**src/rtl/fp_addsub_issue_ctrl.sv**
```systemverilog
// rtl/fp_addsub_issue_ctrl.sv - credit-gated issue/capture front end for a fixed-latency FP add/sub unit
// Optional sticky flag accumulation: FP_ADDSUB_ISSUE_STICKY_FLAGS_EN
module fp_addsub_issue_ctrl #(
    parameter int FPU_LATENCY = 11,
    parameter int FIFO_DEPTH  = 16,
    parameter int TAG_W       = 4
) (
    input  logic                          clk,
    input  logic                          rst,
    input  logic                          in_valid,
    output logic                          in_ready,
    input  logic [31:0]                   in_a,
    input  logic [31:0]                   in_b,
    input  logic                          in_op,
    input  logic [TAG_W-1:0]              in_tag,
    output logic [31:0]                   fpu_a,
    output logic [31:0]                   fpu_b,
    output logic                          fpu_ctrl,
    input  logic [31:0]                   fpu_z,
    input  logic [4:0]                    fpu_flags,
    output logic                          out_valid,
    input  logic                          out_ready,
    output logic [31:0]                   out_z,
    output logic [4:0]                    out_flags,
    output logic [TAG_W-1:0]              out_tag,
    output logic [$clog2(FIFO_DEPTH):0]   inflight,
    output logic [4:0]                    sticky_flags,
    input  logic                          flags_clr
);
    localparam int CW = $clog2(FIFO_DEPTH) + 1;
    localparam int PW = $clog2(FIFO_DEPTH);
    localparam int EW = 32 + 5 + TAG_W;
    localparam logic [CW:0]   L_DEPTH = (CW+1)'(FIFO_DEPTH);
    localparam logic [CW-1:0] L_ONE   = CW'(1);
    localparam logic [PW-1:0] L_PONE  = PW'(1);

    logic [31:0]             r_fpu_a;
    logic [31:0]             r_fpu_b;
    logic                    r_fpu_ctrl;
    logic [FPU_LATENCY:0]    r_dl_vld;
    logic [TAG_W-1:0]        r_dl_tag [FPU_LATENCY+1];
    logic [EW-1:0]           r_mem [FIFO_DEPTH];
    logic [PW-1:0]           r_wptr;
    logic [PW-1:0]           r_rptr;
    logic [CW-1:0]           r_count;
    logic [CW-1:0]           r_inflight;

    logic [CW:0]             w_used;
    logic                    w_issue;
    logic                    w_cap;
    logic                    w_pop;

    // Every issued op reserves a FIFO slot, so the unstallable FPU can never overrun it
    assign w_used   = {1'b0, r_inflight} + {1'b0, r_count};
    assign in_ready = !rst && (w_used < L_DEPTH);
    assign w_issue  = in_valid && in_ready;
    assign w_cap    = r_dl_vld[FPU_LATENCY];
    assign w_pop    = out_valid && out_ready;

    assign fpu_a     = r_fpu_a;
    assign fpu_b     = r_fpu_b;
    assign fpu_ctrl  = r_fpu_ctrl;
    assign out_valid = (r_count != '0);
    assign {out_z, out_flags, out_tag} = r_mem[r_rptr];
    assign inflight  = r_inflight;

    always_ff @(posedge clk) begin
        if (rst) begin
            r_fpu_a    <= '0;
            r_fpu_b    <= '0;
            r_fpu_ctrl <= 1'b0;
            r_dl_vld   <= '0;
        end else begin
            r_fpu_a    <= w_issue ? in_a  : 32'd0;
            r_fpu_b    <= w_issue ? in_b  : 32'd0;
            r_fpu_ctrl <= w_issue ? in_op : 1'b0;
            r_dl_vld   <= {r_dl_vld[FPU_LATENCY-1:0], w_issue};
        end
    end

    // Tags are only meaningful alongside their valid bit, so they need no reset
    always_ff @(posedge clk) begin
        r_dl_tag[0] <= in_tag;
        for (int i = 1; i <= FPU_LATENCY; i++) begin
            r_dl_tag[i] <= r_dl_tag[i-1];
        end
    end

    always_ff @(posedge clk) begin
        if (rst) begin
            r_wptr  <= '0;
            r_rptr  <= '0;
            r_count <= '0;
            for (int i = 0; i < FIFO_DEPTH; i++) begin
                r_mem[i] <= '0;
            end
        end else begin
            if (w_cap) begin
                r_mem[r_wptr] <= {fpu_z, fpu_flags, r_dl_tag[FPU_LATENCY]};
                r_wptr        <= r_wptr + L_PONE;
            end
            if (w_pop) begin
                r_rptr <= r_rptr + L_PONE;
            end
            case ({w_cap, w_pop})
                2'b10:   r_count <= r_count + L_ONE;
                2'b01:   r_count <= r_count - L_ONE;
                default: r_count <= r_count;
            endcase
        end
    end

    always_ff @(posedge clk) begin
        if (rst) begin
            r_inflight <= '0;
        end else begin
            case ({w_issue, w_cap})
                2'b10:   r_inflight <= r_inflight + L_ONE;
                2'b01:   r_inflight <= r_inflight - L_ONE;
                default: r_inflight <= r_inflight;
            endcase
        end
    end

    always_ff @(posedge clk) begin
        if (!rst) begin
            assert (w_used <= L_DEPTH);
        end
    end

`ifdef FP_ADDSUB_ISSUE_STICKY_FLAGS_EN
    logic [4:0] r_sticky;

    // A clear in the same cycle as a pop discards the popped flags
    always_ff @(posedge clk) begin
        if (rst || flags_clr) begin
            r_sticky <= '0;
        end else if (w_pop) begin
            r_sticky <= r_sticky | out_flags;
        end
    end

    assign sticky_flags = r_sticky;
`else
    logic w_unused_clr;

    assign w_unused_clr = flags_clr;
    assign sticky_flags = '0;
`endif

endmodule
```
**config.mk**
```make
export PLATFORM = asap7
export DESIGN_NAME = fp_addsub_issue_ctrl
export DESIGN_NICKNAME = d
export VERILOG_FILES = /design/src/rtl/fp_addsub_issue_ctrl.sv
export SDC_FILE = /design/constraint.sdc
export NUM_CORES = 1
export LEC_CHECK = 0
export BUFFER_PORTS_ARGS = -buffer_cell BUFx3_ASAP7_75t_R
export CAP_MARGIN = 25
export CORE_MARGIN = 1
export CORE_UTILIZATION = 52
export CORNER = TC
export DETAILED_ROUTE_END_ITERATION = 10
export PLACE_DENSITY = 0.72
export REMOVE_ABC_BUFFERS = 1
export SETUP_SLACK_MARGIN = 2.0
export SLEW_MARGIN = 20
export SYNTH_ARGS = -nofsm -noshare
export SYNTH_HDL_FRONTEND = slang
export SYNTH_SLANG_ARGS = --single-unit
```
**constraint.sdc**
```tcl
# times in ps, capacitances in fF
create_clock -name clk -period 1070 [get_ports clk]
set_input_delay 160.5 -clock clk [delete_from_list [all_inputs] [get_ports clk]]
set_output_delay 160.5 -clock clk [all_outputs]
set_load 2 [all_outputs]
```
Word-level counts from Yosys, hierarchy flattened
Memories as Yosys holds them, arrays and structs flattened. A register that Yosys moved wholly into a read port is not among the register bits.
Index checks and enable logic that the tools add are counted.
{"block": "word_totals", "reg_bits": 95, "latch_bits": 0, "ram_bits": 704, "mem_bits_ro": 0, "word_cells": 44, "memories": 2}
{"block": "op_classes", "addsub": 7, "mul": 0, "div_mod_pow": 0, "n_lt_le_gt_ge": 1, "n_eq_ne": 4, "shifts": 0, "n_mux": 12, "n_bitwise": 1, "n_reduce_logical": 9}
{"name": "r_mem", "words": 16, "word_bits": 41, "rd": 1, "rd_clocked_by_memory_dff": 1, "wr": 16, "line_no": "42", "source": "logic [EW-1:0] r_mem [FIFO_DEPTH];"}
{"name": "r_dl_tag", "words": 12, "word_bits": 4, "rd": 12, "rd_clocked_by_memory_dff": 0, "wr": 12, "line_no": "41", "source": "logic [TAG_W-1:0] r_dl_tag [FPU_LATENCY+1];"}
{"op": "two-way mux 41 bit", "n": 1}
{"op": "OR reduction 41 bit", "n": 1}
{"op": "case mux 5 bit (2 select lines)", "n": 2}
{"op": "two-way mux 4 bit", "n": 3}
{"op": "adder 5 x 1 -> 5 bit, second input constant", "n": 2}
{"op": "subtractor 5 x 1 -> 5 bit, second input constant", "n": 2}
{"op": "adder 4 x 1 -> 4 bit, second input constant", "n": 2}
{"op": "adder 5 x 5 -> 6 bit", "n": 1}
{"op": "less-than comparator 6 x 5 -> 1 bit, second input constant", "n": 1}
{"op": "two-way mux 1 bit", "n": 6}
{"op": "nonzero test 5 bit", "n": 1}
{"op": "== test 2 x 1 -> 1 bit, second input constant", "n": 2}
{"op": "== test 2 bit, second input constant", "n": 2}
{"op": "nonzero test 2 bit", "n": 2}
{"op": "logical AND 1 bit", "n": 3}
{"op": "OR reduction 2 bit", "n": 1}
{"op": "zero test 1 bit", "n": 1}
{"op": "NOT 1 bit", "n": 1}

Logic depth before layout (Yosys ltp)
Gate-level depths: netlist of the first run.
{"block": "depth", "depth_word": 6, "ltp_mapped": 13, "depth_no_buf": 11}

Worst setup path after synthesis of the first run
Ideal clock, no wire load.
{"block": "synth_path", "kind": "input-to-reg", "from": "input rst", "to": "register r_inflight[3] (netlist: inflight[3])", "setup_time_ps": 19.5, "arrival_ps": 465.8, "setup_slack_ps": 584.7, "stages": 12, "cell_sequence": "BUFx4f > INVx3 > AND5x2 > BUFx3 > AND2x2 > NOR2x1 > FAx1 > INVx1 > FAx1 > OR4x1 > AND4x1 > AO21x1"}
{"block": "synth_between", "elab_chain_len": 5}
{"item": "start, declared", "line_no": "9", "source": "input logic rst,"}
{"item": "zero test 1 bit"}
{"item": "logical AND 1 bit", "line_no": "55", "source": "assign in_ready = !rst && (w_used < L_DEPTH);"}
{"item": "logical AND 1 bit", "line_no": "56", "source": "assign w_issue = in_valid && in_ready;"}
{"item": "== test 2 x 1 -> 1 bit / == test 2 bit (equally long branches)", "line_no": "117", "source": "case ({w_issue, w_cap})"}
{"item": "case mux 5 bit (2 select lines) / nonzero test 2 bit (equally long branches)"}
{"item": "end signal, assigned", "line_no": "118", "source": "2'b10: r_inflight <= r_inflight + L_ONE;"}
{"item": "end signal, assigned", "line_no": "119", "source": "2'b01: r_inflight <= r_inflight - L_ONE;"}
{"item": "end signal, assigned", "line_no": "120", "source": "default: r_inflight <= r_inflight;"}
{"item": "end, declared", "line_no": "46", "source": "logic [CW-1:0] r_inflight;"}
Several ways; a longest one is shown, not always the timed one.
A chain may end at the register's enable or synchronous reset.

==> impl_summary.log, run 1 <==
INFO  metric share_seq_of_total_power = 0.474
INFO  metric netlist.area_leader.share = 0.443
INFO  metric cts_tree = done
INFO  metric violations_in_the_final_reports = max-slew violations
INFO  metric final.fill_count = 5142
INFO  metric setup_repair_after_global_routing_missed_its_margin = false
INFO  metric m3WireLength = 5570 µm
INFO  metric timing.critical_path.required = roughly 910 ps
INFO  metric cts_setup_buffers = 0
INFO  metric design_power_total = around 2000 µW
INFO  metric min_period = between 800 and 900 ps
INFO  metric number_of_buffers_added_by_the_clock_tree_synthesis_step = 44
INFO  metric wl_per_cell = around 2.7 µm
INFO  metric grt_start_max_net_pins = between 150 and 200
INFO  metric switching_share = 0.275
INFO  metric mappedNetlistArea = about 530 µm²
INFO  metric multi_input_comb_area = roughly 240 µm²
INFO  metric async_set_or_reset_flop_fraction_in_the_synthesized_netlist = 0
INFO  metric yosysWarningCount = 1
INFO  metric yosys-top-cells-area = DFFHQNx1 (44%), OAI21x1 (8.0%), AO21x1 (7.7%), OA21x2 (7.3%), OA211x2 (6.4%)
INFO  metric intPower = ~1400 µW
INFO  metric synth-seq-cells = 803
INFO  metric synth.most_common_cell = DFFHQNx1
INFO  metric grt_pass1_vias = between 30000 and 40000
INFO  metric global_route_wire_length_before_repair = approximately 17000 µm
INFO  metric report.final.setup_viol = 0
INFO  metric timing.hold.worst.class = reg2reg
INFO  metric max_slew.worst_pin.slew = roughly 530 ps
INFO  metric outcome = finished with violations
INFO  metric worst_slack = 194 ps
INFO  metric postSynthCellCount = 4100
INFO  metric routed_wirelength = around 12000 µm
INFO  metric placed_cell_area = between 500 and 600 µm²
INFO  metric power_leakage = a little under 0.6 µW
INFO  metric timing.fmax = around 1100 MHz
INFO  metric critical_path_class = reg2out
INFO  metric crit_path_max_fanout = roughly 110
INFO  metric drt_drc_violations_left = 0
INFO  metric num_vias = around 37000
INFO  metric vdd_drop_max = 2.19 mV
INFO  metric track_usage = 0.119
INFO  metric first_iter_violations = between 1000 and 1500
INFO  metric number_of_distinct_library_cells_after_synthesis = 35
INFO  metric clk_root_buffer_cell = BUFx8
INFO  metric report.final.slew_viol_count = ~130
INFO  metric gr-total-overflow = 0
INFO  metric cp-start-kind = flip-flop
INFO  metric part_of_the_total_power_dissipated_in_combinational_logic = 0.182
INFO  metric powerDensity = 3540 nW/µm²
INFO  metric drt-pass1-iter-count = 4
INFO  metric cap_violations = 0
INFO  metric yosys_most_used_dff = DFFHQNx1
INFO  metric n_antenna_cell = 0
INFO  metric number_of_buffers_between_clock_root_and_the_deepest_sink = 3
INFO  metric placementRows = between 100 and 150
INFO  metric finalInstanceArea = around 550 µm²
INFO  metric power.net_switching = around 540 µW
INFO  metric wl_m4 = roughly 1600 µm
INFO  metric core = 1000 µm²
INFO  metric ff_latch_area = ~230 µm²
INFO  metric clock_sinks = roughly 800
INFO  metric gp_congestion = ~0.57
INFO  metric drive_gt1_frac = 0.268
INFO  metric clockPowerShare = 0.344
INFO  metric avg_inst_size_synth = 0.129 µm²
INFO  metric die_h = 33.9 µm
INFO  metric initial_core_util = 0.526
INFO  metric h-tree-depth = 2
INFO  metric nNetsFinal = between 4000 and 5000
INFO  metric netlist_top_cells_count = DFFHQNx1 (803), AO21x1 (463), INVx1 (456), OA21x2 (376), OAI21x1 (362)
INFO  metric timing.hold.ws = about 36 ps
INFO  metric io-pin-count = 229
INFO  metric clk_latency = approximately 100 ps
INFO  metric final_hold_viol_count = 0
INFO  metric holdBufCountCts = 0
INFO  metric dpl.hpwl = just over 6000 µm
INFO  metric die_area = 1150 µm²
INFO  metric clkTransAtPathRegs = approximately 19 ps
INFO  metric wl_m2 = about 4500 µm
INFO  metric pre_cts_ws = between 300 and 400 ps
INFO  metric critical_path_arrival = about 720 ps
INFO  metric cts_resized = 0
INFO  metric netlist.top_cell.by_area = DFFHQNx1
INFO  metric final.period_utilization = 0.818
INFO  metric io_buffers = about 220
INFO  metric capturing_element_type_of_the_critical_path = primary output
INFO  metric timing.max_slew.rel_slack = -0.664
INFO  metric ys_seq_area_frac = 0.443
INFO  metric post_drt_via_cell_ratio = roughly 8.4
INFO  metric antenna_nets_post_route = 0
INFO  metric skew = between 10 and 15 ps
INFO  metric fp.dieW = approximately 34 µm
INFO  metric synthToLayoutAreaGrowth = 4.35%
## worst max-delay path, cell delays in order, from the launching register on
cell and delay, ps:
DFFHQNx3 124, BUFx10 71, BUFx24 52, BUFx6f 82
OA211x2 68, OR3x1 31, OA211x2 39, AO21x1 26
BUFx3 22
## power groups by stage
stage	logic (µW)	registers, µW	clock network (µW)
global route	370	924	699
finish	355	925	671
CTS	342	926	673
global placement	340	956	0
detailed placement	341	956	0
floorplan	444	1020	0
## cell type report
| cell class | instances | area share |
|---|---|---|
| Clock inverter | 11 | 0.00188 |
| Tap cell | 293 | 0.0155 |
| Clock buffer | 70 | 0.0326 |
| Multi-Input combinational cell | 2422 | 0.436 |
| Inverter | 459 | 0.0367 |
| Sequential cell | 803 | 0.425 |
| Timing Repair Buffer | 274 | 0.0523 |
| Tie cell | 5 | 0.000397 |
## sequential cells by signal, indices dropped and copies added, names as in the netlist, named ones only
signal    count
r_dl_vld     12
r_wptr        4
fpu_b        32
fpu_a        32
r_mem       656
fpu_ctrl      1
r_rptr        4
inflight      5
r_count       5
r_dl_tag     48
## cells by family after synthesis
| kind of cell | count (synthesis) | synth area share |
|---|---|---|
| compound gates | 1538 | 0.305 |
| flops | 803 | 0.443 |
| fa+ha+maj | 4 | 0.00155 |
| other cells | 1 | 0.0000828 |
| simple gates | 873 | 0.146 |
| xor+xnor | 7 | 0.00213 |
| buf+inv | 874 | 0.102 |
## routing by layer
| metal | global-route usage | up-vias | part of all wire |
|---|---|---|---|
| M1 | - | 13700 | - |
| M2 | 0.291 | 20300 | 0.38 |
| M3 | 0.238 | 2394 | 0.47 |
| M4 | 0.0367 | 174 | 0.13 |
| M5 | 0.0137 | 2 | 0.014 |
| M6 | 0 | 0 | 0 |
| M7 | 0 | - | 0 |
## worst paths after layout
path	start	endpoint	slack [ps]	depth (start not counted)
worst max register to register	r_dl_vld[11]$_SDFF_PP0_	r_mem[5][17]$_SDFFCE_PN0P_	569	6
worst min register to register	r_dl_tag[2][4]$_DFF_P_	r_dl_tag[2][8]$_DFF_P_	36	1
worst max-delay path	flip-flop	out_z[17]	194	8
worst min-delay path	r_dl_tag[2][4]$_DFF_P_	r_dl_tag[2][8]$_DFF_P_	36	1
## placed cells by master, fill, tap and decap left out, drive strengths merged
| cell | count |
|---|---|
| OA22 | 1 |
| FA | 4 |
| OR3 | 149 |
| OA211 | 291 |
| OR5 | 2 |
| AND3 | 297 |
| NOR2 | 102 |
| AO32 | 37 |
| OR2 | 14 |
| AND4 | 5 |
| INV | 470 |
| AND2 | 21 |
| BUF | 344 |
| XNOR2 | 4 |
| AO222 | 1 |
| XOR2 | 3 |
| OR4 | 8 |
| AND5 | 3 |
| NAND2 | 272 |
| OAI21 | 362 |
| DFFHQN | 803 |
| OAI22 | 4 |
| OA21 | 376 |
| TIELO | 5 |
| AOI211 | 2 |
| AO21 | 463 |
| AO211 | 1 |
## stage by stage
step	util	TNS, ps	instances
floorplan	-	-54004	3689
global placement	0.524	0	4239
detailed placement	0.525	0	4241
CTS	0.544	0	4322
global route	0.549	0	4337
finish	0.549	0	4337
No activity file was read; power rests on OpenSTA's default activity.
==> run 2: changes to the inputs <==
Settings changed: PLACE_DENSITY 0.72 to 0.74.
Clock period 1070 ps to 740 ps, I/O delays scaled along.
==> impl_summary.log, run 2 (synthesis results as in run 1) <==
INFO  metric most_common_cell_after_layout_fill_and_taps_aside = DFFHQNx1
INFO  metric io-pin-count = roughly 230
INFO  metric outcome = finished, final reports clean
INFO  metric synthToLayoutAreaGrowth = 4.35%
INFO  metric timing.hold.worst.class = in2reg
INFO  metric worst_hold_startpoint = in_tag[0]
INFO  metric h-tree-depth = 2
INFO  metric capturing_element_type_of_the_critical_path = primary output
INFO  metric number_of_buffers_added_by_the_clock_tree_synthesis_step = 44
INFO  metric timing.max_slew.rel_slack = 0.215
INFO  metric share_seq_of_total_power = 0.472
INFO  metric num_vias = roughly 36000
INFO  metric most_frequent_cells_in_the_layout = DFFHQNx1 (799), AO21x1 (463), INVx1 (454)
INFO  metric placed_cell_area = 529 µm²
INFO  metric cts_tree = done
INFO  metric r2r-end = r_mem[9][27]$_SDFFCE_PN0P_
INFO  metric final_hold_viol_count = 0
INFO  metric report.final.slew_viol_count = 0
INFO  metric power_leakage = 0.585 µW
INFO  metric crit_path_cell_chain = BUFx10 -> BUFx24 -> BUFx24 -> OA211x2 -> OR3x1 -> OA211x2 -> AO21x1 -> BUFx3
INFO  metric nNetsFinal = around 4100
INFO  metric global_route_wire_length_before_repair = ~17000 µm
INFO  metric timing.critical_path.required = around 630 ps
INFO  metric skew = about 12 ps
INFO  metric gp_congestion = around 0.57
INFO  metric min_delay_path_depth = 1
INFO  metric fp.dieW = 33.9 µm
INFO  metric drt_drc_violations_left = 0
INFO  metric initial_core_util = 0.526
INFO  metric report.final.setup_viol = 0
INFO  metric cap_violations = 0
INFO  metric intPower = between 2000 and 2500 µW
INFO  metric powerDensity = 5100 nW/µm²
INFO  metric power.net_switching = approximately 780 µW
INFO  metric clk_root_buffer_cell = BUFx8
INFO  metric dpl.hpwl = around 6300 µm
INFO  metric critical_path_class = reg2out
INFO  metric vdd_drop_max = 2.65 mV
INFO  metric wl_m4 = around 1500 µm
INFO  metric switching_share = 0.277
INFO  metric reg.largest.list = r_mem: 656 flops, r_dl_tag: 48 flops
INFO  metric worst_slack = about 46 ps
INFO  metric crit_path_max_incr_delay = 103 ps
INFO  metric utilization = 0.549
INFO  metric first_iter_violations = a little under 1000
INFO  metric part_of_the_total_power_dissipated_in_combinational_logic = 0.188
INFO  metric holdBufCountCts = 0
INFO  metric number_of_buffers_between_clock_root_and_the_deepest_sink = 3
INFO  metric grt_pass1_vias = 31300
INFO  metric worst_r2r_startpoint = r_dl_vld[11]$_SDFF_PP0_
INFO  metric m3WireLength = between 5000 and 6000 µm
INFO  metric grt_start_max_net_pins = 182
INFO  metric finalInstanceArea = between 500 and 600 µm²
INFO  metric n_antenna_cell = 0
INFO  metric core = approximately 1000 µm²
INFO  metric reg2reg_slack = between 200 and 300 ps
INFO  metric cp-start-kind = flip-flop
INFO  metric worstPathBufferInverterCount = 4
INFO  metric track_usage = 0.117
INFO  metric critical-path-slowest-cell = DFFHQNx3
INFO  metric largest_register_ff_count = ~660
INFO  metric io_buffers = ~220
INFO  metric wl_per_cell = between 2 and 3 µm
INFO  metric setup_repair_after_global_routing_missed_its_margin = false
INFO  metric clkTransAtPathRegs = ~17 ps
INFO  metric min_period = around 700 ps
INFO  metric antenna_nets_post_route = 0
INFO  metric critical_path_arrival = roughly 580 ps
INFO  metric final.period_utilization = 0.938
INFO  metric clk_latency = about 100 ps
INFO  metric cts_resized = 0
INFO  metric routed_wirelength = 11500 µm
INFO  metric crit_path_max_fanout = 67
INFO  metric final.fill_count = roughly 5000
INFO  metric die_area = 1150 µm²
INFO  metric critPathTopFamily = buffers and inverters
INFO  metric clockPowerShare = 0.340
INFO  metric pre_cts_ws = approximately 210 ps
INFO  metric placementRows = approximately 120
INFO  metric drt-pass1-iter-count = 4
INFO  metric drive_gt1_frac = 0.268
INFO  metric timing.fmax = approximately 1400 MHz
INFO  metric max_flop_register = r_mem
INFO  metric clock_sinks = between 800 and 900
INFO  metric gr-total-overflow = 0
INFO  metric cts_setup_buffers = 0
INFO  metric wl_m2 = about 4200 µm
INFO  metric post_drt_via_cell_ratio = between 8 and 9
INFO  metric min_to = r_dl_tag[0][0]$_DFF_P_
INFO  metric die_h = roughly 34 µm
INFO  metric max_slew.worst_pin.slew = 251 ps
INFO  metric r2r_cells = 6
-- run 2: changes by cell type in the layout (fill, tap and decap cells not counted) --
cell	before	now
BUFx12	3	1
BUFx24	5	10
INVx5	0	1
BUFx12f	3	0
BUFx3	243	249
BUFx2	4	10
BUFx10	13	12
CKINVDCx5p33	0	1
CKINVDCx6p67	0	2
INVx3	8	6
INVx6	2	1
BUFx16f	48	40
-- run 2: power groups by stage --
stage / Sequential (µW) / Clock (µW) / Combinational (µW)
CTS: 1330 / 961 / 511
floorplan: 1460 / 0 / 553
finish: 1330 / 956 / 527
global route: 1330 / 997 / 549
global placement: 1370 / 0 / 503
detailed placement: 1370 / 0 / 509
-- run 2: layout make-up --
class / instances / area, µm² / share of cell area
Tap cell: 293 / 8.54 / 0.0155
Clock buffer: 69 / 17.4 / 0.0315
Multi-Input combinational cell: 2422 / 240 / 0.436
Sequential cell: 803 / 234 / 0.425
Inverter: 459 / 20.3 / 0.0367
Timing Repair Buffer: 278 / 28.6 / 0.0518
Tie cell: 5 / 0.219 / 0.000397
Clock inverter: 12 / 1.90 / 0.00344
-- run 2: how the worst max path moves through the flow --
stage,start,depth (start not counted),slack [ps],endpoint
finish,flip-flop,8,46,out_z[30]
global route,flip-flop,8,37,out_z[20]
CTS,flip-flop,7,94,out_z[31]
detailed placement,flip-flop,7,212,out_z[31]
global placement,flip-flop,7,215,out_z[31]
floorplan,flip-flop,5,-1599,out_flags[0]
-- run 2: layer usage --
layer / vias to the layer above / track usage
M6: 0 / 0
M2: 19900 / 0.277
M7: - / 0
M4: 190 / 0.0376
M1: 13700 / -
M5: 2 / 0.0145
M3: 2279 / 0.241
-- run 2: stage by stage --
step	TNS (ps)	power (µW)	hold slack (ps)	cells
3_5_place_dp	0	1880	42.7	4251
5_1_grt	0	2870	0.585	4341
3_3_place_gp	0	1880	42.8	4249
6_report	0	2810	9.18	4341
2_1_floorplan	-65505	2010	42.4	3689
4_1_cts	0	2800	0.487	4332
==> run 3: changes to the inputs <==
Settings changed: CELL_PAD_IN_SITES_DETAIL_PLACEMENT from default to 0, CELL_PAD_IN_SITES_GLOBAL_PLACEMENT from default to 2, CORE_UTILIZATION 52 to 37, PLACE_DENSITY 0.74 to default, PLACE_DENSITY_LB_ADDON from default to 0.05.
==> impl_summary.log, run 3 (synthesis results as in run 1) <==
INFO  metric io-pin-count = roughly 230
INFO  metric wl_per_cell = about 3.2 µm
INFO  metric crit_path_cell_chain = BUFx24 -> BUFx24 -> BUFx24 -> OA211x2 -> OR3x1 -> OA211x2 -> AO21x1 -> BUFx3
INFO  metric crit_path_max_incr_delay = ~90 ps
INFO  metric max_flop_register = r_mem
INFO  metric pre_cts_ws = 117 ps
INFO  metric cts_tree = done
INFO  metric timing.fmax = between 1000 and 1500 MHz
INFO  metric power_leakage = roughly 0.60 µW
INFO  metric critical_path_arrival = 619 ps
INFO  metric report.final.slew_viol_count = 0
INFO  metric track_usage = 0.104
INFO  metric worst_slack = roughly 10 ps
INFO  metric dpl.hpwl = roughly 7400 µm
INFO  metric finalInstanceArea = 558 µm²
INFO  metric critical_path_class = reg2out
INFO  metric timing.critical_path.required = about 630 ps
INFO  metric placementRows = 139
INFO  metric cts_setup_buffers = 0
INFO  metric final_hold_viol_count = 0
INFO  metric first_iter_violations = between 700 and 800
INFO  metric final.fill_count = about 7000
INFO  metric crit_path_max_fanout = 131
INFO  metric clock_sinks = 803
INFO  metric number_of_buffers_added_by_the_clock_tree_synthesis_step = 48
INFO  metric cts_resized = 0
INFO  metric timing.max_slew.rel_slack = 0.150
INFO  metric power.net_switching = 813 µW
INFO  metric n_antenna_cell = 0
INFO  metric routed_wirelength = approximately 14000 µm
INFO  metric die_area = around 1600 µm²
INFO  metric nNetsFinal = roughly 4200
INFO  metric final.period_utilization = 0.987
INFO  metric intPower = about 2100 µW
INFO  metric grt_start_max_net_pins = 230
INFO  metric synthToLayoutAreaGrowth = 5.72%
INFO  metric cap_violations = 0
INFO  metric gp_congestion = 0.540
INFO  metric holdBufCountCts = 4
INFO  metric report.final.setup_viol = 0
INFO  metric post_drt_via_cell_ratio = just over 8
INFO  metric vdd_drop_max = just under 3 mV
INFO  metric reg.largest.list = r_mem: 656 flops, r_dl_tag: 48 flops
INFO  metric io_buffers = 222
INFO  metric die_h = a little under 40 µm
INFO  metric share_seq_of_total_power = 0.453
INFO  metric drive_gt1_frac = 0.273
INFO  metric placed_cell_area = around 530 µm²
INFO  metric outcome = finished, final reports clean
INFO  metric switching_share = 0.278
INFO  metric part_of_the_total_power_dissipated_in_combinational_logic = 0.186
INFO  metric h-tree-depth = 2
INFO  metric powerDensity = about 5200 nW/µm²
INFO  metric clkTransAtPathRegs = 19 ps
INFO  metric clk_root_buffer_cell = BUFx8
INFO  metric initial_core_util = 0.373
INFO  metric min_period = ~730 ps
INFO  metric timing.hold.worst.class = in2reg
INFO  metric wl_m4 = 1040 µm
INFO  metric drt_drc_violations_left = 0
INFO  metric m3WireLength = between 6000 and 7000 µm
INFO  metric most_common_cell_after_layout_fill_and_taps_aside = DFFHQNx1
INFO  metric core = 1420 µm²
INFO  metric capturing_element_type_of_the_critical_path = primary output
INFO  metric most_frequent_cells_in_the_layout = DFFHQNx1 (799), AO21x1 (463), INVx1 (454)
INFO  metric antenna_nets_post_route = 0
INFO  metric reg2reg_slack = around 250 ps
INFO  metric clk_latency = between 100 and 150 ps
INFO  metric max_slew.worst_pin.slew = around 270 ps
INFO  metric gr-total-overflow = 0
INFO  metric skew = approximately 12 ps
INFO  metric num_vias = roughly 37000
INFO  metric path_common_cell = BUFx24
INFO  metric largest_register_ff_count = about 660
INFO  metric cp-start-kind = flip-flop
INFO  metric fp.dieW = roughly 40 µm
INFO  metric setup_repair_after_global_routing_missed_its_margin = false
INFO  metric number_of_buffers_between_clock_root_and_the_deepest_sink = 3
INFO  metric drt-pass1-iter-count = 4
INFO  metric critical-path-slowest-cell = DFFHQNx3
INFO  metric clockPowerShare = 0.360
INFO  metric multi_input_comb_area = around 240 µm²
INFO  metric wl_m2 = about 6300 µm
INFO  metric ff_latch_area = approximately 230 µm²
INFO  metric grt_pass1_vias = roughly 32000
INFO  metric global_route_wire_length_before_repair = approximately 20000 µm
## run 3: layer usage
metal / vias up / share of wire / GRT usage
M7: - / 0 / 0
M5: 0 / 0.015 / 0.0122
M1: 13700 / - / -
M6: 0 / 0 / 0
M2: 21200 / 0.45 / 0.261
M4: 164 / 0.074 / 0.0291
M3: 1414 / 0.46 / 0.206
## run 3: final cells by class
type | count | area share
Multi-Input combinational cell | 2422 | 0.430
Tap cell | 348 | 0.0182
Timing Repair Buffer | 301 | 0.0570
Clock inverter | 10 | 0.00305
Sequential cell | 803 | 0.420
Tie cell | 5 | 0.000392
Inverter | 459 | 0.0363
Clock buffer | 74 | 0.0356
## run 3: worst max-delay path: cells and delay by family, from the launching register on
kind                   cells  cell delay [ps]
AND/OR/NAND/NOR            1               29
flip-flops                 1               90
AO/OA/AOI/OAI              3              134
buffers and inverters      4              154
## run 3: per-stage QoR
step                hold WS, ps  utilization  setup TNS [ps]  total power [µW]  cells
global route               4.69        0.394               0              3010   4422
finish                     18.0        0.394               0              2930   4422
CTS                        3.41        0.391               0              2940   4407
floorplan                  42.4            -          -65505              2010   3689
global placement           42.7        0.375               0              1900   4317
detailed placement         42.7        0.376               0              1910   4319
## run 3: power groups by stage
stage / Combinational (µW) / Sequential [µW] / Clock (µW)
3_5_place_dp: 535 / 1370 / 0
6_report: 546 / 1330 / 1060
4_1_cts: 537 / 1330 / 1070
3_3_place_gp: 529 / 1370 / 0
2_1_floorplan: 553 / 1460 / 0
5_1_grt: 572 / 1320 / 1110
## run 3: worst paths after layout
path,startpoint,to,cells after the start
worst min register to register,r_dl_tag[2][10]$_DFF_P_,r_dl_tag[2][14]$_DFF_P_,1
worst max register to register,r_dl_vld[11]$_SDFF_PP0_,r_mem[13][6]$_SDFFCE_PN0P_,6
worst min-delay path,in_b[27],fpu_b[27]$_SDFF_PP0_,2
worst max-delay path,flip-flop,out_z[0],8
